File: src/rtl/elevator_pkg.sv
// Shared constants and width helpers for the elevator front end.
// Imported by the button conditioner and its debounce cells.
package elevator_pkg;

    localparam int FLOORS       = 8;
    localparam int TICK_DIV     = 4;
    localparam int STABLE_TICKS = 3;

    // Counter width for values 0..n-1, never narrower than one bit.
    function automatic int width_of(input int n);
        return (n > 1) ? $clog2(n) : 1;
    endfunction

    localparam int DIV_W = width_of(TICK_DIV);
    localparam int CNT_W = width_of(STABLE_TICKS);

endpackage

File: src/rtl/debounce_cell.sv
// One push-button line: two-flop synchroniser, tick-sampled debouncer
// and a registered one-cycle pulse on each accepted rising level.
import elevator_pkg::*;

module debounce_cell #(
    parameter int STABLE_TICKS = elevator_pkg::STABLE_TICKS
) (
    input  logic clk,
    input  logic reset,
    input  logic tick,
    input  logic raw,
    output logic pulse
);

    localparam int CW = width_of(STABLE_TICKS);
    localparam logic [CW-1:0] CNT_MAX = CW'(STABLE_TICKS - 1);

    logic          r_s1;
    logic          r_s2;
    logic          r_stable;
    logic [CW-1:0] r_cnt;
    logic          r_pulse;

    logic w_differ;
    logic w_done;

    assign w_differ = (r_s2 != r_stable);
    assign w_done   = (r_cnt == CNT_MAX);

    always_ff @(posedge clk) begin
        if (reset) begin
            r_s1     <= 1'b0;
            r_s2     <= 1'b0;
            r_stable <= 1'b0;
            r_cnt    <= '0;
            r_pulse  <= 1'b0;
        end else begin
            r_s1    <= raw;
            r_s2    <= r_s1;
            r_pulse <= 1'b0;
            // A single matching tick discards any partial run.
            if (tick) begin
                if (!w_differ) begin
                    r_cnt <= '0;
                end else if (w_done) begin
                    r_stable <= r_s2;
                    r_cnt    <= '0;
                    r_pulse  <= r_s2;
                end else begin
                    r_cnt <= r_cnt + 1'b1;
                end
            end
        end
    end

    assign pulse = r_pulse;

endmodule

File: src/rtl/call_button_conditioner.sv
// Front end for the elevator controller: turns 3*FLOORS raw buttons
// into one-cycle request pulses; impossible hall calls are never built.
import elevator_pkg::*;

module call_button_conditioner #(
    parameter int FLOORS       = elevator_pkg::FLOORS,
    parameter int TICK_DIV     = elevator_pkg::TICK_DIV,
    parameter int STABLE_TICKS = elevator_pkg::STABLE_TICKS
) (
    input  logic              clk,
    input  logic              reset,
    input  logic [FLOORS-1:0] btn_eb,
    input  logic [FLOORS-1:0] btn_up,
    input  logic [FLOORS-1:0] btn_down,
    output logic [FLOORS-1:0] req_eb,
    output logic [FLOORS-1:0] req_up,
    output logic [FLOORS-1:0] req_down,
    output logic              any_req
);

    localparam int DW = width_of(TICK_DIV);
    localparam logic [DW-1:0] DIV_MAX = DW'(TICK_DIV - 1);

    logic [DW-1:0]     r_div;
    logic              w_tick;
    logic [FLOORS-1:0] w_eb;
    logic [FLOORS-1:0] w_up;
    logic [FLOORS-1:0] w_down;
    logic              w_unused;

    assign w_tick = (r_div == DIV_MAX);

    always_ff @(posedge clk) begin
        if (reset) begin
            r_div <= '0;
        end else if (w_tick) begin
            r_div <= '0;
        end else begin
            r_div <= r_div + 1'b1;
        end
    end

    for (genvar i = 0; i < FLOORS; i++) begin : g_eb
        debounce_cell #(
            .STABLE_TICKS(STABLE_TICKS)
        ) u_cell (
            .clk  (clk),
            .reset(reset),
            .tick (w_tick),
            .raw  (btn_eb[i]),
            .pulse(w_eb[i])
        );
    end

    // No up call from the top floor, no down call from the bottom.
    for (genvar i = 0; i < FLOORS - 1; i++) begin : g_up
        debounce_cell #(
            .STABLE_TICKS(STABLE_TICKS)
        ) u_cell (
            .clk  (clk),
            .reset(reset),
            .tick (w_tick),
            .raw  (btn_up[i]),
            .pulse(w_up[i])
        );
    end

    for (genvar i = 1; i < FLOORS; i++) begin : g_down
        debounce_cell #(
            .STABLE_TICKS(STABLE_TICKS)
        ) u_cell (
            .clk  (clk),
            .reset(reset),
            .tick (w_tick),
            .raw  (btn_down[i]),
            .pulse(w_down[i])
        );
    end

    assign w_up[FLOORS-1] = 1'b0;
    assign w_down[0]      = 1'b0;
    assign w_unused       = btn_up[FLOORS-1] ^ btn_down[0];

    assign req_eb   = w_eb;
    assign req_up   = w_up;
    assign req_down = w_down;
    assign any_req  = |{w_eb, w_up, w_down};

endmodule

File: config.mk
export PLATFORM = ihp-sg13g2
export DESIGN_NAME = call_button_conditioner
export DESIGN_NICKNAME = d
export VERILOG_FILES = /design/src/rtl/elevator_pkg.sv /design/src/rtl/debounce_cell.sv /design/src/rtl/call_button_conditioner.sv
export SDC_FILE = /design/constraint.sdc
export NUM_CORES = 1
export LEC_CHECK = 0
export BUFFER_PORTS_ARGS = -buffer_cell sg13g2_buf_2
export CAP_MARGIN = 20
export CORE_UTILIZATION = 50
export DETAILED_ROUTE_END_ITERATION = 16
export MAX_ROUTING_LAYER = Metal4
export PLACE_DENSITY = 0.71
export SKIP_CTS_REPAIR_TIMING = 1
export SLEW_MARGIN = 40
export SYNTH_ARGS = -nofsm -noshare
export SYNTH_HDL_FRONTEND = slang
export SYNTH_SLANG_ARGS = --single-unit
File: constraint.sdc
create_clock -name clk -period 1.3 [get_ports clk]
set_clock_uncertainty 0.15 [all_clocks]
set_input_delay 0.065 -clock clk [delete_from_list [all_inputs] [get_ports clk]]
set_output_delay 0.065 -clock clk [all_outputs]
set_load 0.05 [all_outputs]
Yosys cells after proc, flatten, opt, wreduce, memory -nomap -nowiden --
Cells that the tools add are included.
Storage, ports and cells: register bits after elaboration 134, bits of input ports 26, output and inout port bits 25, logic and storage cells 314
Cells by class: $add $sub $neg 23, eq/ne operators 45, multiplexer cells 44, bitwise operators 45, reduce and logical (&&, ||, !) cells 46
Operators by type and width (number):
- $mux 2 | 44
- $reduce_or 4->1 | 22
- $reduce_and 3->1 | 22
- $add 2x1->2 const B | 23
- $eq 2x2->1 const B | 23
- $not 1->1 | 45
- $ne 1x1->1 | 22
- $reduce_or 22->1 | 1
- $reduce_or 2->1 | 1

Logic depth before layout (Yosys ltp) --
Gate-level depths: netlist of run 1.
depth in word-level cells 3, mapped depth 6, gate-level depth less buffers 3

Cells and area by module --
Synthesis of run 1 repeated with hierarchy kept, for this count alone.
Second synthesis, totals: cells, all modules 545, area, all modules 10510.8 um2
By module, submodules not included:
- debounce_cell | instances 22, cells each 24, area each 464.5 um2, seq. area each 293.9 um2
- call_button_conditioner | instances 1, cells each 17, area each 292.1 um2, seq. area each 98.0 um2

Worst setup path before layout of run 1 --
Ideal clock, no wire load.
kind register to register, start reg r_div[0], end reg g_eb[2].u_cell.r_cnt[1], library setup time 0.126 ns, data arrival time 0.712 ns, required time 1.024 ns, setup slack 0.312 ns, cell stages (with the launch flop) 7, path buffers 3, clock period less this slack 0.988 ns, cell sequence dfrbpq_1 and2_2 buf_8 buf_16 buf_16 nand4_1 a21oi_1
Between the ends: word-level cells in the longest chain between the ends 1
Ends and longest elaborated chain:
- from (decl) | line call_button_conditioner.sv:24 | logic [DW-1:0] r_div;
- from (signal assigned) | line call_button_conditioner.sv:39 | r_div <= r_div + 1'b1;
- $eq 2x2->1 | line call_button_conditioner.sv:31 | assign w_tick = (r_div == DIV_MAX);
- to (signal assigned) | line debounce_cell.sv:50 | r_cnt <= r_cnt + 1'b1;
- to (decl) | line debounce_cell.sv:21 | logic [CW-1:0] r_cnt;
Every way passes these cells. A chain may end at the register's enable or synchronous reset.

Final worst setup path of run 1 --
start reg g_down[6].u_cell.r_pulse, end out any_req
Between the ends: word-level cells in the longest chain between the ends 1
Ends and longest elaborated chain:
- from (decl) | line debounce_cell.sv:22 | logic r_pulse;
- from (signal assigned) | line debounce_cell.sv:48 | r_pulse <= r_s2;
- $reduce_or 22->1 | line call_button_conditioner.sv:87 | assign any_req = |{w_eb, w_up, w_down};
- to (decl) | line call_button_conditioner.sv:18 | output logic any_req
Every way passes these cells.

==> results.json, run 1 <==
{
  "crit_type": "reg2out",
  "end_kind": "primary output",
  "ant_nets": 0,
  "synth.area.mux_share": 0,
  "wl_metal4_um": 401,
  "synth_area_um2": 10940,
  "antennaDiodeCount": 0,
  "metal2Wirelength_um": 10070,
  "core_area_um2": 21170,
  "dr.pass1.iters": 4,
  "top_layer_used": "Metal4",
  "rsz0062_at_grt": "yes",
  "initial_core_util": 0.5171,
  "grt_max_degree": 17,
  "yosysSeqAreaShare": 0.5998,
  "synthXorXnorAreaFrac": 0.03050,
  "hold_ws_ps": 72.12,
  "failed_checks": "max-fanout violations, negative setup slack",
  "worst_pin_slew_ps": 190.5,
  "nets": 853,
  "outcome": "finished, violations left",
  "tap_cells": 0,
  "synth_cell_types": 24,
  "vias": 4450,
  "wl_per_cell_um": 20.75,
  "nFillCells": 1003,
  "startpoint_type": "flop",
  "ios": 51,
  "die_area_um2": 33470,
  "fmax_mhz": 714.2,
  "ff2ff_setup_slack_ps": 130,
  "slew_headroom": 0.9240,
  "htreeDepth": 5,
  "slew_violations": 0,
  "cts_tree": "built",
  "yosys_warnings": 1,
  "r2r-end": "g_eb[4].u_cell.r_stable",
  "gp_congestion": 0.5857,
  "die_x_um": 183.0,
  "avgSynthCellArea_um2": 19.10,
  "synthSimpleGateAreaFrac": 0.2062,
  "path_max_fanout": 2,
  "ys_seq_elements": 134,
  "reg2reg_depth": 5,
  "numCtsBuffers": 49,
  "io_buffer_count": 46,
  "p_leak_nw": 538.7,
  "rows": 38,
  "clkLatencyLatePin_ps": 370,
  "overflow": 0,
  "remaining_drc_errors": 0,
  "worstPathRequired_ps": 1090,
  "critPathLaunch": "g_down[6].u_cell.pulse",
  "pre_cts_ws_ps": 139.6,
  "ctsRootBufferMaster": "buf_8",
  "vias_per_cell": 5.355,
  "dp_hpwl_um": 12740,
  "syn_inst": 573,
  "area_growth_syn_to_layout_pct": 28.46,
  "grt_usage": 0.09991,
  "wl_um": 17240,
  "drt_iter0_drc": 262,
  "post-route-period-util": 1.077,
  "drv_fanout": 1,
  "post-route-worst-setup-slack_ps": -100.1,
  "finalSetupViolCount": 1,
  "synth_comb_area_leader": "simple AND/OR/NAND/NOR gates",
  "power.density_nw_per_um2": 790.7,
  "antenna_found_initial": 0,
  "reg2reg_from": "r_div[0]",
  "cp.arrival_ps": 1190,
  "drive_gt1_frac": 0.1564,
  "placed_cells": 753,
  "die_h_um": 183.0,
  "grt_pass1_vias": 4512,
  "grt_pass1_wl_um": 28270,
  "final-instance-count-excl-fill": 831,
  "period_minus_slack_ps": 1400,
  "wl_metal3_um": 6771,
  "tns_ps": -100.1,
  "clk_pin_slew_worst_paths_ps": 30,
  "cts_max_path_buffers": 3,
  "ir_drop_mv": 6.608,
  "max_cap_violations": 0,
  "hold_viol": 0,
  "numClockSinks": 134,
  "synth_compound_area_frac": 0.07294,
  "critical_path.endpoint": "any_req",
  "hold_class": "in2reg"
}
## Yosys cell counts, drive strengths merged
library cell | count | share of area
xor2 | 18 | 0.024
tiehi | 1 | 0.00066
nor2 | 2 | 0.0013
nor4 | 26 | 0.046
nor2b | 44 | 0.036
nand2b | 23 | 0.020
inv | 62 | 0.031
and2 | 1 | 0.00099
or4 | 10 | 0.013
o21ai | 22 | 0.018
nand4 | 59 | 0.059
xnor2 | 5 | 0.0066
a21oi | 66 | 0.055
dfrbpq | 134 | 0.60
tielo | 1 | 0.00066
nand2 | 45 | 0.030
buf | 54 | 0.058
## worst max-delay path, stage by stage, from the launching register on
cell      delay [ps]
dfrbpq_1         180
nor4_2           180
nand4_1          140
or4_1            200
buf_4            120
## worst min path at each step
stage	endpoint	slack (ps)	depth (start not counted)	from
4_1_cts	g_down[1].u_cell.r_s1	-320	2	btn_down[1]
3_5_place_dp	g_down[1].u_cell.r_s1	70	2	btn_down[1]
3_3_place_gp	g_down[4].u_cell.r_s1	70	2	btn_down[4]
5_1_grt	g_up[3].u_cell.r_s1	40	3	btn_up[3]
2_1_floorplan	g_down[1].u_cell.r_s1	5	1	btn_down[1]
6_report	g_down[1].u_cell.r_s1	70	3	btn_down[1]
## power by group
group          internal, mW  switching [mW]  total (mW)
registers              5.67          0.0269        5.69
clock network          3.65            1.47        5.13
logic                 0.130           0.168       0.299
## layout by cell type (no fill, tap or decap), drive strengths merged, types with 22 or more instances in the layout
cell type    netlist  final
nand2             45     45
nand2b            23     23
inv               62     68
nor2b             44     44
buf               54    149
a21oi             66     66
nor4              26     26
nand4             59     59
dfrbpq           134    134
tiehi              1    134
o21ai             22     22
dlygate4sd3        0     23
## cell families after synthesis
family	Yosys count
flops	134
other cells	2
compound gates	88
simple gates	210
xor+xnor	23
buf+inv	116
## layout make-up
class,count,area [um2],share of cell area
Sequential cell,134,6565,0.4669
Multi-Input combinational cell,321,3411,0.2426
Clock buffer,49,1504,0.1070
Timing Repair Buffer,123,1223,0.08698
Tie cell,136,987.0,0.07020
Inverter,62,337.5,0.02400
Clock inverter,6,32.66,0.002323
## sequential cells by signal, summed over array words and instances (netlist names), 8 cells and up
register / cells
g_down.u_cell.r_cnt: 14
g_eb.u_cell.pulse: 8
g_eb.u_cell.r_cnt: 16
g_eb.u_cell.r_s1: 8
g_eb.u_cell.r_s2: 8
g_eb.u_cell.r_stable: 8
g_up.u_cell.r_cnt: 14
## through the flow
step | cell area (um2) | power [mW] | utilization
after floorplan | 11920 | 5.934 | -
after global placement | 12120 | 5.973 | 0.5726
after detailed placement | 12120 | 5.984 | 0.5726
after CTS | 13660 | 11.14 | 0.6452
after global routing | 14060 | 11.46 | 0.6642
final | 14060 | 11.12 | 0.6642
## metal layers
metal / vias up / GRT usage
Metal2: 1933 / 0.1956
Metal1: 2424 / -
Metal5: - / -
Metal3: 93 / 0.1028
Metal4: 0 / 0.0004031
Note: power is estimated with default switching activity, not from simulation.
==> run 2, diff against run 1 <==
Settings changed: PLACE_DENSITY 0.71 to 0.77, REMOVE_ABC_BUFFERS from default to 1.
==> run 2 against run 1 <==
Against the previous run:
- the run still ends with max-fanout violations, negative setup slack unresolved
- setup slack got worse by 110 ps
- core utilization increased by 0.28 points
- sequential cell count unchanged
- via count decreased by 1.2%
- die area unchanged
- critical endpoint unchanged
- power decreased by 0.24%
- hold slack improved by 3.5 ps
- final cell count decreased by 0.12%
- critical path depth increased by 1
- largest power group unchanged
- highest routed layer unchanged
- fmax decreased by 7.2%
- count of clock-buffer cells in the layout unchanged
- clock power decreased by 0.8%
==> results.json, run 2 (synthesized netlist as in run 1, its figures left out) <==
{
  "outcome": "finished, violations left",
  "failed_checks": "max-fanout violations, negative setup slack",
  "grt_pass1_wl_um": 27580,
  "power.density_nw_per_um2": 785.5,
  "finalSetupViolCount": 1,
  "drive_gt1_frac": 0.1614,
  "crit_type": "reg2out",
  "top_regs": "g_eb.u_cell.r_cnt x16, g_down.u_cell.r_cnt x14, g_up.u_cell.r_cnt x14",
  "ant_nets": 0,
  "end_kind": "primary output",
  "vias_per_cell": 5.296,
  "antennaDiodeCount": 0,
  "vias": 4396,
  "io_buffer_count": 46,
  "slew_headroom": 0.9177,
  "multiInputGateArea_um2": 3422,
  "wl_metal3_um": 6390,
  "max_stage_delay_ps": 200,
  "ios": 51,
  "numCtsBuffers": 49,
  "post-route-worst-setup-slack_ps": -208.9,
  "area_growth_syn_to_layout_pct": 29.01,
  "max_cap_violations": 0,
  "path_cells": "nor4_2 > buf_2 > nand4_1 > or4_1 > buf_4",
  "critPathSlowestCell": "or4_1",
  "die_area_um2": 33470,
  "initial_core_util": 0.5171,
  "wl_metal4_um": 394,
  "overflow": 0,
  "rsz0062_at_grt": "yes",
  "drv_fanout": 1,
  "die_h_um": 183.0,
  "drt_iter0_drc": 194,
  "period_minus_slack_ps": 1509,
  "worst_pin_slew_ps": 206.4,
  "grt_pass1_vias": 4550,
  "worstPathRequired_ps": 1090,
  "cts_max_path_buffers": 3,
  "path_max_fanout": 2,
  "cp_top_family": "simple AND/OR/NAND/NOR gates",
  "htreeDepth": 5,
  "final-instance-count-excl-fill": 830,
  "top_register": "g_eb.u_cell.r_cnt",
  "grt_max_degree": 17,
  "tap_cells": 0,
  "p_leak_nw": 540.0,
  "pre_cts_ws_ps": 39.39,
  "dp_hpwl_um": 12150,
  "hold_ws_ps": 75.64,
  "critPathLaunch": "g_up[5].u_cell.pulse",
  "dr.pass1.iters": 4,
  "hold_class": "in2reg",
  "core_area_um2": 21170,
  "wl_um": 16710,
  "post-route-period-util": 1.161,
  "die_x_um": 183.0,
  "cts_tree": "built",
  "wl_per_cell_um": 20.13,
  "fmax_mhz": 662.7,
  "tns_ps": -208.9,
  "clkLatencyLatePin_ps": 370,
  "grt_usage": 0.09759,
  "numClockSinks": 134,
  "metal2Wirelength_um": 9923,
  "hold_viol": 0,
  "largest_register_ffs": 16,
  "hp-start": "btn_eb[7]",
  "regArea_um2": 6565,
  "final_cell_mix": "dfrbpq_1 (134), tiehi (134), inv_1 (68)",
  "remaining_drc_errors": 0,
  "cp.arrival_ps": 1290,
  "worst-path-buf-inv": 2,
  "slew_violations": 0,
  "antenna_found_initial": 0,
  "gp_congestion": 0.5836,
  "clk_pin_slew_worst_paths_ps": 20,
  "rows": 38,
  "reg2reg_from": "r_div[0]",
  "nFillCells": 972,
  "placed_cells": 746,
  "nets": 852,
  "utilization": 0.6671,
  "ctsRootBufferMaster": "buf_8",
  "startpoint_type": "flop",
  "ir_drop_mv": 8.315
}
run 2: cell count changes in the layout (fill, tap and decap cells not counted):
cell	previous run	this run
buf_4	1	3
buf_8	34	33
buf_2	54	56
dlygate4sd3_1	23	29
nor4_2	22	23
buf_1	44	34
nor4_1	4	3
run 2: final cells by class:
class                           instances  share of cell area
Inverter                               62             0.02390
Sequential cell                       134              0.4649
Clock inverter                          6            0.002313
Clock buffer                           49              0.1065
Timing Repair Buffer                  122             0.09008
Tie cell                              136             0.06990
Multi-Input combinational cell        321              0.2424
run 2: path summary, 6_finish.rpt:
kind                                to  slack [ps]  cells past startpoint
min                g_eb[7].u_cell.r_s1          80                      3
min reg2reg        g_up[6].u_cell.r_s2         100                      1
max reg2reg  g_down[2].u_cell.r_cnt[0]          90                      5
max                            any_req        -210                      5
run 2: per-stage QoR:
| stage | power (mW) | cell area [um2] |
|---|---|---|
| CTS | 11.10 | 13600 |
| detailed placement | 5.977 | 12070 |
| finish | 11.09 | 14120 |
| global route | 11.42 | 14120 |
| global placement | 5.966 | 12070 |
| floorplan | 5.862 | 11280 |
run 2: routing by layer:
| metal | vias to the layer above | share of wire | track usage |
|---|---|---|---|
| Metal2 | 1889 | 0.59 | 0.1917 |
| Metal1 | 2417 | - | - |
| Metal5 | - | 0 | - |
| Metal4 | 0 | 0.024 | 0.0006718 |
| Metal3 | 90 | 0.38 | 0.09973 |
run 2: power breakdown:
group / switching [mW] / total (mW) / internal, mW
sequential: 0.0267 / 5.69 / 5.67
clock: 1.44 / 5.09 / 3.65
combinational: 0.168 / 0.304 / 0.136
run 2: worst reg2reg max path, stage delays in order, from the launching register on:
cell	delay, ps
dfrbpq_1	220
and2_2	140
buf_2	130
buf_1	190
nand4_1	150
a21oi_1	100
==> run 3, diff against run 2 <==
==> constraint.sdc (replaced) <==
create_clock -name clk -period 1.8 [get_ports clk]
set_clock_uncertainty 0.15 [all_clocks]
set_input_delay 0.18 -clock clk [delete_from_list [all_inputs] [get_ports clk]]
set_output_delay 0.18 -clock clk [all_outputs]
set_load 0.05 [all_outputs]
==> run 3 against run 2 <==
Against the previous run:
- the flow finishes with violations (max-fanout violations)
- critical path depth shrank 1
- core utilization shrank 0.66 points
- via count grew 0.57%
- setup slack gained 310 ps
- non-clock buffer count shrank 10
- count of clock-buffer cells in the layout is the same
- combinational power shrank 31%
- clock power shrank 28%
==> results.json, run 3 (synthesized netlist as in run 1, its figures left out) <==
{
  "vias_per_cell": 5.391,
  "core_area_um2": 21170,
  "intPower_mw": 6.820,
  "r2r-end": "g_up[2].u_cell.r_stable",
  "antennaDiodeCount": 0,
  "power.density_nw_per_um2": 572.9,
  "end_kind": "primary output",
  "largest_register_ffs": 16,
  "nets": 842,
  "max_cap_violations": 0,
  "p_leak_nw": 546.8,
  "hold_depth": 1,
  "grt_usage": 0.09706,
  "min_to": "g_down[5].u_cell.r_s2",
  "numCtsBuffers": 49,
  "worstPathRequired_ps": 1470,
  "cts_tree": "built",
  "drive_gt1_frac": 0.1500,
  "finalSetupViolCount": 0,
  "reg2reg_from": "r_div[0]",
  "grt_max_degree": 17,
  "combPwrFrac": 0.026,
  "slew_violations": 0,
  "critPathLaunch": "g_down[6].u_cell.pulse",
  "dr.pass1.iters": 4,
  "hp-start": "g_down[5].u_cell.r_s1",
  "antenna_found_initial": 0,
  "numClockSinks": 134,
  "fmax_mhz": 589.5,
  "utilization": 0.6605,
  "ant_nets": 0,
  "nFillCells": 968,
  "final_cell_mix": "dfrbpq_1 (134), tiehi (134), inv_1 (68)",
  "switching_share": 0.1484,
  "top_register": "g_eb.u_cell.r_cnt",
  "initial_core_util": 0.5171,
  "crit_type": "reg2out",
  "post-route-period-util": 0.9425,
  "worst_pin_slew_ps": 202.4,
  "fin_area_um2": 13980,
  "io_buffer_count": 46,
  "tap_cells": 0,
  "dp_hpwl_um": 12140,
  "wl_per_cell_um": 20.38,
  "path_max_fanout": 2,
  "hold_class": "reg2reg",
  "drt_iter0_drc": 265,
  "multiInputGateArea_um2": 3433,
  "period_minus_slack_ps": 1696,
  "rsz0062_at_grt": "yes",
  "vias": 4421,
  "outcome": "finished, violations left",
  "cts_max_path_buffers": 3,
  "place_area_um2": 12000,
  "p_total_mw": 8.009,
  "die_h_um": 183.0,
  "die_area_um2": 33470,
  "drv_fanout": 1,
  "die_x_um": 183.0,
  "ir_drop_mv": 8.709,
  "grt_pass1_wl_um": 27160,
  "cp.arrival_ps": 1370,
  "wl_um": 16710,
  "startpoint_type": "flop",
  "ff2ff_setup_slack_ps": 370,
  "regArea_um2": 6565,
  "ctsRootBufferMaster": "buf_8",
  "clock_power_share": 0.461,
  "grt_pass1_vias": 4374,
  "slew_headroom": 0.9193,
  "ios": 51,
  "gp_congestion": 0.5895,
  "top_regs": "g_eb.u_cell.r_cnt x16, g_down.u_cell.r_cnt x14, g_up.u_cell.r_cnt x14",
  "rows": 38,
  "clkLatencyLatePin_ps": 370,
  "reg2reg_depth": 6,
  "htreeDepth": 5,
  "remaining_drc_errors": 0,
  "tns_ps": 0,
  "failed_checks": "max-fanout violations",
  "hold_viol": 0,
  "clk_pin_slew_worst_paths_ps": 20,
  "overflow": 0,
  "area_growth_syn_to_layout_pct": 27.74,
  "power_switching_mw": 1.189,
  "power_frac_seq": 0.513
}
-- run 3: worst max-delay path: stages (launching register included) --
cell and delay (ps):
dfrbpq_1 180, nor4_2 210, nand4_1 250, or4_1 250, buf_4 120
-- run 3: final cells by class --
| cell class | instances | share of cell area |
|---|---|---|
| Multi-Input combinational cell | 321 | 0.2456 |
| Clock buffer | 49 | 0.1076 |
| Timing Repair Buffer | 112 | 0.08021 |
| Sequential cell | 134 | 0.4696 |
| Tie cell | 136 | 0.07060 |
| Inverter | 62 | 0.02414 |
| Clock inverter | 6 | 0.002336 |
-- run 3: metrics by stage --
| stage | setup WS, ps | hold slack [ps] | instances |
|---|---|---|---|
| 2_1_floorplan | 274.3 | 82.72 | 653 |
| 3_5_place_dp | 327.2 | 98.36 | 741 |
| 6_report | 103.5 | 87.74 | 820 |
| 5_1_grt | -45.32 | 35.91 | 820 |
| 4_1_cts | -61.84 | -208.2 | 796 |
| 3_3_place_gp | 403.8 | 97.40 | 741 |
-- run 3: worst max path at each step --
| stage | to | slack [ps] | depth (start not counted) |
|---|---|---|---|
| final | any_req | 100 | 4 |
| after detailed placement | any_req | 330 | 4 |
| after global placement | any_req | 400 | 4 |
| after global routing | any_req | -50 | 4 |
| after CTS | any_req | -60 | 4 |
| after floorplan | g_eb[1].u_cell.pulse | 270 | 3 |
-- run 3: power groups by stage --
stage	registers (mW)	logic (mW)	clock network [mW]
after floorplan	4.14	0.0983	0
after global placement	4.14	0.164	0
after detailed placement	4.14	0.171	0
after CTS	4.11	0.173	3.75
after global routing	4.11	0.234	3.92
final	4.11	0.209	3.69
-- run 3: layer usage --
layer,share of wire,up-vias,global-route usage,wire length (um)
Metal2,0.59,1913,0.1923,9822
Metal5,0,-,-,0
Metal3,0.38,102,0.09746,6356
Metal4,0.032,0,0.001344,533
Metal1,-,2406,-,-
